## config.mk

```make
export PLATFORM = ihp-sg13g2
export DESIGN_NAME = ex_div_ctrl
export DESIGN_NICKNAME = d
export VERILOG_FILES = /design/src/rtl/div_pkg.sv /design/src/rtl/div_step.sv /design/src/rtl/ex_div_ctrl.sv
export SDC_FILE = /design/constraint.sdc
export NUM_CORES = 1
export LEC_CHECK = 0
export BUFFER_PORTS_ARGS = -buffer_cell sg13g2_buf_2
export CAP_MARGIN = 20
export CORE_MARGIN = 20
export CORE_UTILIZATION = 55
export DETAILED_ROUTE_END_ITERATION = 10
export PLACE_DENSITY = 0.77
export SYNTH_ARGS = -nofsm -noshare
export SYNTH_HDL_FRONTEND = slang
export SYNTH_SLANG_ARGS = --single-unit
```

## constraint.sdc

```tcl
create_clock -name clk -period 2.28 [get_ports clk]
set_clock_uncertainty 0.15 [all_clocks]
set_input_delay 0.114 -clock clk [delete_from_list [all_inputs] [get_ports clk]]
set_output_delay 0.114 -clock clk [all_outputs]
set_load 0.02 [all_outputs]
```

## src/rtl/div_pkg.sv

```systemverilog
// Shared types and constants for the EX-stage divide sequencer.
package div_pkg;

  localparam int                 DIV_XLEN   = 32;
  localparam logic [DIV_XLEN-1:0] DIV_ZERO_Q = 32'hFFFF_FFFF;

  typedef enum logic [1:0] {
    IDLE = 2'b00,
    CALC = 2'b01,
    FIX  = 2'b10,
    DONE = 2'b11
  } div_state_e;

  typedef enum logic [1:0] {
    OP_DIV  = 2'b00,
    OP_DIVU = 2'b01,
    OP_REM  = 2'b10,
    OP_REMU = 2'b11
  } div_op_e;

  // Bit 0 of the op code clear means a signed operation.
  function automatic logic op_is_signed(input logic [1:0] op);
    return ~op[0];
  endfunction

  // Bit 1 of the op code set means the remainder is returned.
  function automatic logic op_is_rem(input logic [1:0] op);
    return op[1];
  endfunction

endpackage

```

## src/rtl/div_step.sv

```systemverilog
// One radix-2 restoring division step: shift the next dividend bit into the
// partial remainder, trial-subtract the divisor, keep the difference if it
// did not borrow, and shift the resulting quotient bit in from the right.
module div_step #(
  parameter int XLEN = 32
) (
  input  logic [XLEN-1:0] rem_i,
  input  logic [XLEN-1:0] quo_i,
  input  logic [XLEN-1:0] dvs_i,
  output logic [XLEN-1:0] rem_o,
  output logic [XLEN-1:0] quo_o
);

  logic [XLEN:0]   shifted;
  logic [XLEN+1:0] diff;
  logic            borrow;

  assign shifted = {rem_i, quo_i[XLEN-1]};
  assign diff    = {1'b0, shifted} - {2'b00, dvs_i};
  assign borrow  = diff[XLEN+1];

  // Restore on borrow; either way the kept value fits in XLEN bits.
  always_comb begin
    rem_o = borrow ? shifted[XLEN-1:0] : diff[XLEN-1:0];
    quo_o = {quo_i[XLEN-2:0], ~borrow};
  end

endmodule

```

## src/rtl/ex_div_ctrl.sv

```systemverilog
// EX-stage multi-cycle divide sequencer (DIV/DIVU/REM/REMU).
// Define DIV_EARLY_OUT_EN to let divide-by-zero and signed-overflow
// operations jump straight from IDLE to DONE with the override result.
module ex_div_ctrl
  import div_pkg::*;
#(
  parameter int XLEN = DIV_XLEN,
  parameter int RD_W = 6
) (
  input  logic            clk,
  input  logic            rst,
  input  logic            start,
  input  logic [1:0]      div_op,
  input  logic [XLEN-1:0] dividend,
  input  logic [XLEN-1:0] divisor,
  input  logic [RD_W-1:0] rd_addr_in,
  input  logic            flush,
  output logic            stall_req,
  output logic            busy,
  output logic            result_valid,
  output logic [XLEN-1:0] result,
  output logic [RD_W-1:0] rd_addr_out
);

  localparam int              CNT_W   = $clog2(XLEN);
  localparam logic [XLEN-1:0] INT_MIN = {1'b1, {(XLEN-1){1'b0}}};

  div_state_e       state_q;
  logic [CNT_W-1:0] count_q, count_d;
  logic [1:0]       op_q;
  logic [RD_W-1:0]  rd_lat_q, rd_out_q;
  logic [XLEN-1:0]  dvd_q, dvs_q, rem_q, quo_q, result_q;
  logic             q_neg_q, r_neg_q, zero_q, ovf_q;

  logic             start_ok, in_signed, in_dz, in_ovf;
  logic [XLEN-1:0]  dvd_mag, dvs_mag, step_rem, step_quo, q_fix, r_fix;

  // Picks quotient or remainder, letting the special cases override it.
  function automatic logic [XLEN-1:0] fix_result(
    input logic [1:0]      op,
    input logic            dz,
    input logic            ovf,
    input logic [XLEN-1:0] dvd,
    input logic [XLEN-1:0] q,
    input logic [XLEN-1:0] r
  );
    if (dz)  return op_is_rem(op) ? dvd : XLEN'(DIV_ZERO_Q);
    if (ovf) return op_is_rem(op) ? '0 : INT_MIN;
    return op_is_rem(op) ? r : q;
  endfunction

  assign start_ok  = start & ~flush & (state_q == IDLE);
  assign in_signed = op_is_signed(div_op);
  assign in_dz     = (divisor == '0);
  assign in_ovf    = in_signed & (dividend == INT_MIN) & (divisor == '1);
  assign dvd_mag   = (in_signed & dividend[XLEN-1]) ? -dividend : dividend;
  assign dvs_mag   = (in_signed & divisor[XLEN-1])  ? -divisor  : divisor;
  assign count_d   = count_q + CNT_W'(1);
  assign q_fix     = q_neg_q ? -quo_q : quo_q;
  assign r_fix     = r_neg_q ? -rem_q : rem_q;

  assign stall_req    = start_ok | (state_q == CALC) | (state_q == FIX);
  assign busy         = (state_q != IDLE);
  assign result_valid = (state_q == DONE);
  assign result       = result_q;
  assign rd_addr_out  = rd_out_q;

  div_step #(.XLEN(XLEN)) u_step (
    .rem_i (rem_q),
    .quo_i (quo_q),
    .dvs_i (dvs_q),
    .rem_o (step_rem),
    .quo_o (step_quo)
  );

  // Sequencer FSM: capture, iterate, sign-fix, present for one cycle.
  always_ff @(posedge clk or negedge rst) begin
    if (!rst) begin
      state_q  <= IDLE;
      count_q  <= '0;
      op_q     <= '0;
      rd_lat_q <= '0;
      rd_out_q <= '0;
      dvd_q    <= '0;
      dvs_q    <= '0;
      rem_q    <= '0;
      quo_q    <= '0;
      result_q <= '0;
      q_neg_q  <= 1'b0;
      r_neg_q  <= 1'b0;
      zero_q   <= 1'b0;
      ovf_q    <= 1'b0;
    end else begin
      case (state_q)
        IDLE: begin
          if (start_ok) begin
            op_q     <= div_op;
            rd_lat_q <= rd_addr_in;
            dvd_q    <= dividend;
            dvs_q    <= dvs_mag;
            rem_q    <= '0;
            quo_q    <= dvd_mag;
            count_q  <= '0;
            q_neg_q  <= in_signed & (dividend[XLEN-1] ^ divisor[XLEN-1]);
            r_neg_q  <= in_signed & dividend[XLEN-1];
            zero_q   <= in_dz;
            ovf_q    <= in_ovf;
`ifdef DIV_EARLY_OUT_EN
            if (in_dz | in_ovf) begin
              result_q <= fix_result(div_op, in_dz, in_ovf, dividend, '0, '0);
              rd_out_q <= rd_addr_in;
              state_q  <= DONE;
            end else begin
              state_q  <= CALC;
            end
`else
            state_q  <= CALC;
`endif
          end
        end
        CALC: begin
          if (flush) begin
            state_q <= IDLE;
          end else begin
            rem_q   <= step_rem;
            quo_q   <= step_quo;
            count_q <= count_d;
            if (count_q == CNT_W'(XLEN - 1)) state_q <= FIX;
          end
        end
        FIX: begin
          if (flush) begin
            state_q <= IDLE;
          end else begin
            result_q <= fix_result(op_q, zero_q, ovf_q, dvd_q, q_fix, r_fix);
            rd_out_q <= rd_lat_q;
            state_q  <= DONE;
          end
        end
        default: state_q <= IDLE;
      endcase
    end
  end

endmodule
```

==> metrics.yaml, run 1 <==
run_status:
  outcome: "complete, but fails checks"
  violations: "max-fanout violations, negative setup slack"
timing:
  slew_viol_final: 0
  setup_viol_count_final: 26
  fin_ws_ns: -0.1009
  drv_fanout: 1
  hold_viol: 0
  period_needed_ns: 2.381
  fin_crit_sh_pct: 104.4
  max_freq_ghz: 0.4200
  grt_setup_unrepaired: "yes"
  worstMarginPinSlew_ns: 0.3332
  relSlewSlack_pct: 86.71
global_routing:
  grt_usage_pct: 11.79
  grt-ovfl-total: 0
  antenna_found_initial: 0
  grt_pass1_vias: 12860
  grt_max_degree: 17
  grt_pass1_wl_mm: 86.68
power:
  p_leak_uw: 1.037
  ir_worst_vdd_v: 0.01058
  p_per_area_mw_per_mm2: 467.6
critical_path:
  critical_path_buf_inv_count: 1
  slowest_delay_ns: 0.26
  slowest_stage: "or4_1"
  path_class: "flip-flop to flip-flop"
  critPathLaunchType: "flip-flop"
  cp_top_family: "simple AND/OR/NAND/NOR gates"
  rr_worst_depth: 13
  required_ns: 2.38
  crit_cells: 13
  cp_max_fo: 3
  crit_arrival_ns: 2.48
  cpMostUsedCell: "or4_1"
  end_kind: "flip-flop"
  crit_chain: "or4_1 > nor4_2 > nand3b_1 > or4_1 > nand2b_1 > or3_1 > or4_1 > buf_4 > nand2_2 > xnor2_1 > a21oi_1 > o21ai_1 > mux2_1"
die:
  initial_core_util_pct: 56.19
  coreArea_mm2: 0.04242
  die_h_um: 248.2
  die_area_mm2: 0.06160
  io-pin-count: 117
  row_count: 54
  tap-cell-count: 0
  die_w_um: 248.2
clocking:
  clk_latency_ns: 0.37
  htreeDepth: 5
  clock_sinks: 184
  clock_path_buffers: 3
  cts_tree: "built"
  clk_pin_slew_worst_paths_ns: 0.03
  numCtsBuffers: 49
  cts-root-buf: "buf_8"
yosys:
  syn_nets: 1796
  ys_seq_area_share_pct: 37.81
  avgSynthCellArea_um2: 13.86
  synth_area_mm2: 0.02384
  yosys_warnings: 1
  synth_area_leaders: "dfrbpq_1 (38%), o21ai_1 (8.1%), buf_1 (6.4%)"
  yosys-top-cells-count: "o21ai_1 (212), buf_1 (211), nand2_1 (190)"
  ys_ff_latch: 184
  yosysTopAreaCell: "dfrbpq_1"
  yosysTopAreaCellShare_pct: 37.81
  postSynthCellCount: 1720
  ys.flop_type: "dfrbpq_1"
  ys_types: 31
  yosysMostFrequentCell: "o21ai_1"
cells_and_area:
  finish.utilization_pct: 68.92
  fin_nets: 2160
  drive_gt1_share_pct: 12.30
  area_delta_synth_final_pct: 22.64
  design_area_mm2: 0.02924
  n_antenna_cell: 0
detailed_routing:
  drcViolationCount: 0
  wl_metal3_mm: 22.57
  viasPerCell: 6.661
  drt_iter0_drc: 1045
  wl_metal2_mm: 29.62
  wirelength_mm: 57.69
  drtAntennaViolNets: 0
  drt_pass1_iterations: 5
  dr_total_vias: 13920
  wl_per_cell_um: 27.60
  wl_metal4_mm: 5.315
placement:
  io_buffers: 116
  hpwl_mm: 42.40
  post_dp_cell_area_mm2: 0.02546
  routabilityCongestion: 0.5227
worst_hold_path:
  hold_path.class: "input port to flip-flop"
  holdPathStages: 3
run:
  cap_violations: 0
## what timing repair did
| action | in CTS | in global routing |
|---|---|---|
| pin swaps | 7 | 95 |
| setup buffers | 6 | 46 |
| endpoints found under the setup margin | 30 | 47 |
| hold endpoints to repair | 105 | 0 |
| hold buffers | 84 | 0 |
| resized for setup | 7 | 75 |
| gates cloned | 0 | 0 |
## tightest hold or removal path, stage by stage
cell,delay [ns]
dlygate4sd2_1,0.22
xnor2_1,0.12
o21ai_1,0.05
## area by class of cell
cell class | count | area, um^2
inverters | 64 | 355.6
multi-input cells | 1235 | 12860
clock buffers | 49 | 1504
repair buffers | 550 | 5440
flip-flops and latches | 184 | 9039
fillers | 2023 | 13190
clock inverters | 8 | 43.55
## report_power, final
part / switching [uW] / internal (uW) / total, uW
clock network: 1080 / 2090 / 3180
registers: 414 / 5180 / 5600
logic: 2480 / 2410 / 4900
## worst paths after layout
| path | from | endpoint | slack (ns) |
|---|---|---|---|
| max | quo_q[1] | result[28] | -0.10 |
| min | divisor[7] | dvs_q[7] | 0.01 |
| max reg2reg | quo_q[1] | result[28] | -0.10 |
| min reg2reg | result[13] | result[13] | 0.13 |
| max in group asynchronous | rst | dvs_q[1] | 1.37 |
| min in group asynchronous | rst | dvs_q[21] | 0.03 |
## layer usage
metal   global-route usage [%]  part of all wire, %  vias up
Metal1                       -                    -     6696
Metal2                   31.32                   51     6376
Metal4                  0.6958                  9.2       24
Metal3                   16.84                   39      825
Metal5                       0                 0.32        -
## cells in the final DEF, fill, tap and decap left out, types with 4 or more instances in the layout
| cell | count |
|---|---|
| and3_1 | 12 |
| xnor2_1 | 98 |
| and2_1 | 17 |
| nor2b_2 | 4 |
| nor2b_1 | 33 |
| inv_1 | 68 |
| buf_1 | 313 |
| a21oi_2 | 6 |
| nor2_1 | 102 |
| dlygate4sd2_1 | 5 |
| nand2_1 | 187 |
| nor4_1 | 12 |
| a21o_1 | 27 |
| nand2b_1 | 55 |
| nand4_1 | 36 |
| o21ai_1 | 212 |
| nand3_1 | 76 |
| dfrbpq_2 | 14 |
| nor3_1 | 26 |
| dfrbpq_1 | 170 |
| buf_16 | 23 |
| mux2_1 | 44 |
| a21oi_1 | 83 |
| buf_2 | 134 |
| or2_1 | 21 |
| a221oi_1 | 31 |
| nand3b_1 | 6 |
| buf_8 | 44 |
| dlygate4sd3_1 | 78 |
| inv_2 | 4 |
| or4_1 | 36 |
| nor4_2 | 15 |
| xor2_1 | 47 |
| or3_1 | 9 |
| a22oi_1 | 27 |
## sequential cells by signal (all words and copies together) (netlist names)
register,count
r_neg_q,1
count_q,5
zero_q,1
rd_lat_q,6
rd_addr_out,6
rem_q,32
state_q,2
quo_q,32
dvs_q,32
result,32
op_q,1
q_neg_q,1
ovf_q,1
dvd_q,32
## stage by stage
step                      TNS (ns)  total power (uW)  hold WS, ns  worst slack [ns]  instances
after CTS                 -0.03003             12800      0.01082          -0.03003       2053
after global placement     -0.6957              9354       0.1222           -0.4323       1905
after global routing        -4.942             14240      0.01892           -0.2100       2090
final                       -1.021             13670      0.01052           -0.1009       2090
after floorplan            -0.9319              8207      0.05957           -0.1770       1720
after detailed placement    -2.052              9486       0.1262           -0.5143       1906
## kinds of logic (layout without fill, tap and decap cells)
| logic type | Yosys count | in the layout | synth area share (%) |
|---|---|---|---|
| DFF | 184 | 184 | 37.81 |
| buffers and inverters | 301 | 671 | 8.989 |
| xor gates and xnor gates | 145 | 145 | 8.829 |
| and+or+nand+nor | 660 | 660 | 25.01 |
| muxes | 44 | 44 | 3.349 |
| AOI/OAI and AO/OA | 386 | 386 | 16.01 |
Power figures use the tool's default switching activity.
==> inputs of run 2 (changes only) <==
--- a/config.mk
+++ b/config.mk
@@ -8,9 +8,9 @@
 export BUFFER_PORTS_ARGS = -buffer_cell sg13g2_buf_2
 export CAP_MARGIN = 20
 export CORE_MARGIN = 20
-export CORE_UTILIZATION = 55
+export CORE_UTILIZATION = 38
 export DETAILED_ROUTE_END_ITERATION = 10
-export PLACE_DENSITY = 0.77
+export PLACE_DENSITY = 0.56
 export SYNTH_ARGS = -nofsm -noshare
 export SYNTH_HDL_FRONTEND = slang
 export SYNTH_SLANG_ARGS = --single-unit
==> run 2 against run 1 <==
Effect of this change:
- the run still ends with max-fanout violations, negative setup slack unresolved
- worst hold slack improved by 0.025 ns
- sequential power about the same
- final area is 0.22% higher
- die area increased by 37%
- combinational power shrank 5.7%
- largest power group unchanged
==> metrics.yaml, run 2 (synthesis gave the netlist of run 1 again) <==
timing:
  hold_viol: 0
  max_freq_ghz: 0.4204
  fin_ws_ns: -0.09875
  period_needed_ns: 2.379
  grt_setup_unrepaired: "yes"
  fin_crit_sh_pct: 104.3
  holdWs_ns: 0.03518
  setup_viol_count_final: 30
  drv_fanout: 1
  slew_viol_final: 0
  worstMarginPinSlew_ns: 0.4492
  relSlewSlack_pct: 82.08
run_status:
  violations: "max-fanout violations, negative setup slack"
  outcome: "complete, but fails checks"
global_routing:
  grt_pass1_wl_mm: 87.79
  grt_usage_pct: 8.807
  grt_pass1_vias: 13130
  grt-ovfl-total: 0
  grt_max_degree: 17
  antenna_found_initial: 0
clocking:
  numCtsBuffers: 49
  clock_sinks: 184
  clk_pin_slew_worst_paths_ns: 0.03
  cts_tree: "built"
  clk_latency_ns: 0.40
  cts-root-buf: "buf_8"
  clock_path_buffers: 3
  htreeDepth: 5
placement:
  post-place-ws_ns: -0.6134
  routabilityCongestion: 0.5056
  io_buffers: 116
  dp_cells: 1929
  hpwl_mm: 45.07
detailed_routing:
  dr_total_vias: 12950
  wl_per_cell_um: 27.17
  viasPerCell: 6.113
  drcViolationCount: 0
  drt_iter0_drc: 676
  wirelength_mm: 57.57
  drtAntennaViolNets: 0
  drt_pass1_iterations: 4
critical_path:
  crit_arrival_ns: 2.49
  crit_chain: "buf_8 > nor2b_1 > nand2b_1 > a22oi_1 > a21oi_2 > o21ai_1 > buf_1 > nand2_2 > o21ai_1 > a221oi_1 > o21ai_1 > and3_2 > buf_1 > buf_8 > buf_1 > or4_1 > nand4_1"
  slowest_delay_ns: 0.23
  slowest_stage: "and3_2"
  critPathLaunchType: "flip-flop"
  cp_max_fo: 8
  path_class: "flip-flop to flip-flop"
  required_ns: 2.40
  end_kind: "flip-flop"
die:
  row_count: 65
  tap-cell-count: 0
  die_area_mm2: 0.08437
  initial_core_util_pct: 38.80
  coreArea_mm2: 0.06144
  die_w_um: 290.5
  die_h_um: 290.5
  io-pin-count: 117
run:
  cap_violations: 0
cells_and_area:
  fin_nets: 2189
  n_antenna_cell: 0
  area_delta_synth_final_pct: 22.91
  final_common_cell: "buf_1"
  layout_common_cells: "buf_1 (342), o21ai_1 (212), nand2_1 (185)"
  instances_no_fill: 2119
  drive_gt1_share_pct: 11.94
power:
  ir_worst_vdd_v: 0.009050
  p_leak_uw: 2.182
  p_per_area_mw_per_mm2: 458.2
worst_hold_path:
  hold_path.class: "input port to flip-flop"
run 2: final timing paths:
check,to,slack [ns],from,depth (start not counted)
setup / recovery,rem_q[21],-0.1,rem_q[1],17
hold / removal,quo_q[10],0.04,dividend[9],6
setup reg to reg,rem_q[21],-0.1,rem_q[1],17
hold reg to reg,result[11],0.13,result[11],2
max in group asynchronous,rd_addr_out[1],1.02,rst,5
min in group asynchronous,dvs_q[0],0.37,rst,3
run 2: power breakdown:
| part | internal (uW) | switching (uW) |
|---|---|---|
| Sequential | 5180 | 426 |
| Clock | 2100 | 1090 |
| Combinational | 2220 | 2400 |
run 2: critical path: cells and delay by family, from the launching register on:
family / cells / cell delay [ns]
buffers and inverters: 5 / 0.49
DFF: 1 / 0.20
AOI/OAI and AO/OA: 6 / 0.78
and+or+nand+nor: 6 / 0.65
run 2: what timing repair did:
action                                  4_1_cts  5_1_grt
endpoints found under the setup margin       33       46
pin swaps                                    20       61
endpoints found under the hold margin       112        0
hold buffers                                 87        0
gates resized for setup                      23       48
setup buffers                                29       25
run 2: routing by layer:
metal   routed length, um  vias to the layer above  part of all wire [%]  global-route usage [%]
Metal2              27760                     5944                    48                   19.84
Metal3              28210                      258                    49                   15.62
Metal4               1608                        0                   2.8                  0.1575
Metal1                  -                     6751                     -                       -
Metal5                  0                        -                     0                       0
run 2: stage by stage:
stage	TNS, ns	power (uW)	utilization (%)	area (um^2)
final	-1.273	13430	47.69	29300
after global routing	-5.756	14100	47.69	29300
after CTS	-0.09408	13110	47.10	28940
after detailed placement	-3.022	9562	41.73	25640
after global placement	-1.565	9491	41.73	25640
after floorplan	-0.9319	8207	-	23880
run 2: cell type report:
cell class,count,area [um^2]
clock buffers,49,1504
clock inverters,8,43.55
fillers,3687,32140
inverters,64,353.8
multi-input cells,1235,12850
flip-flops and latches,184,9039
repair buffers,579,5510
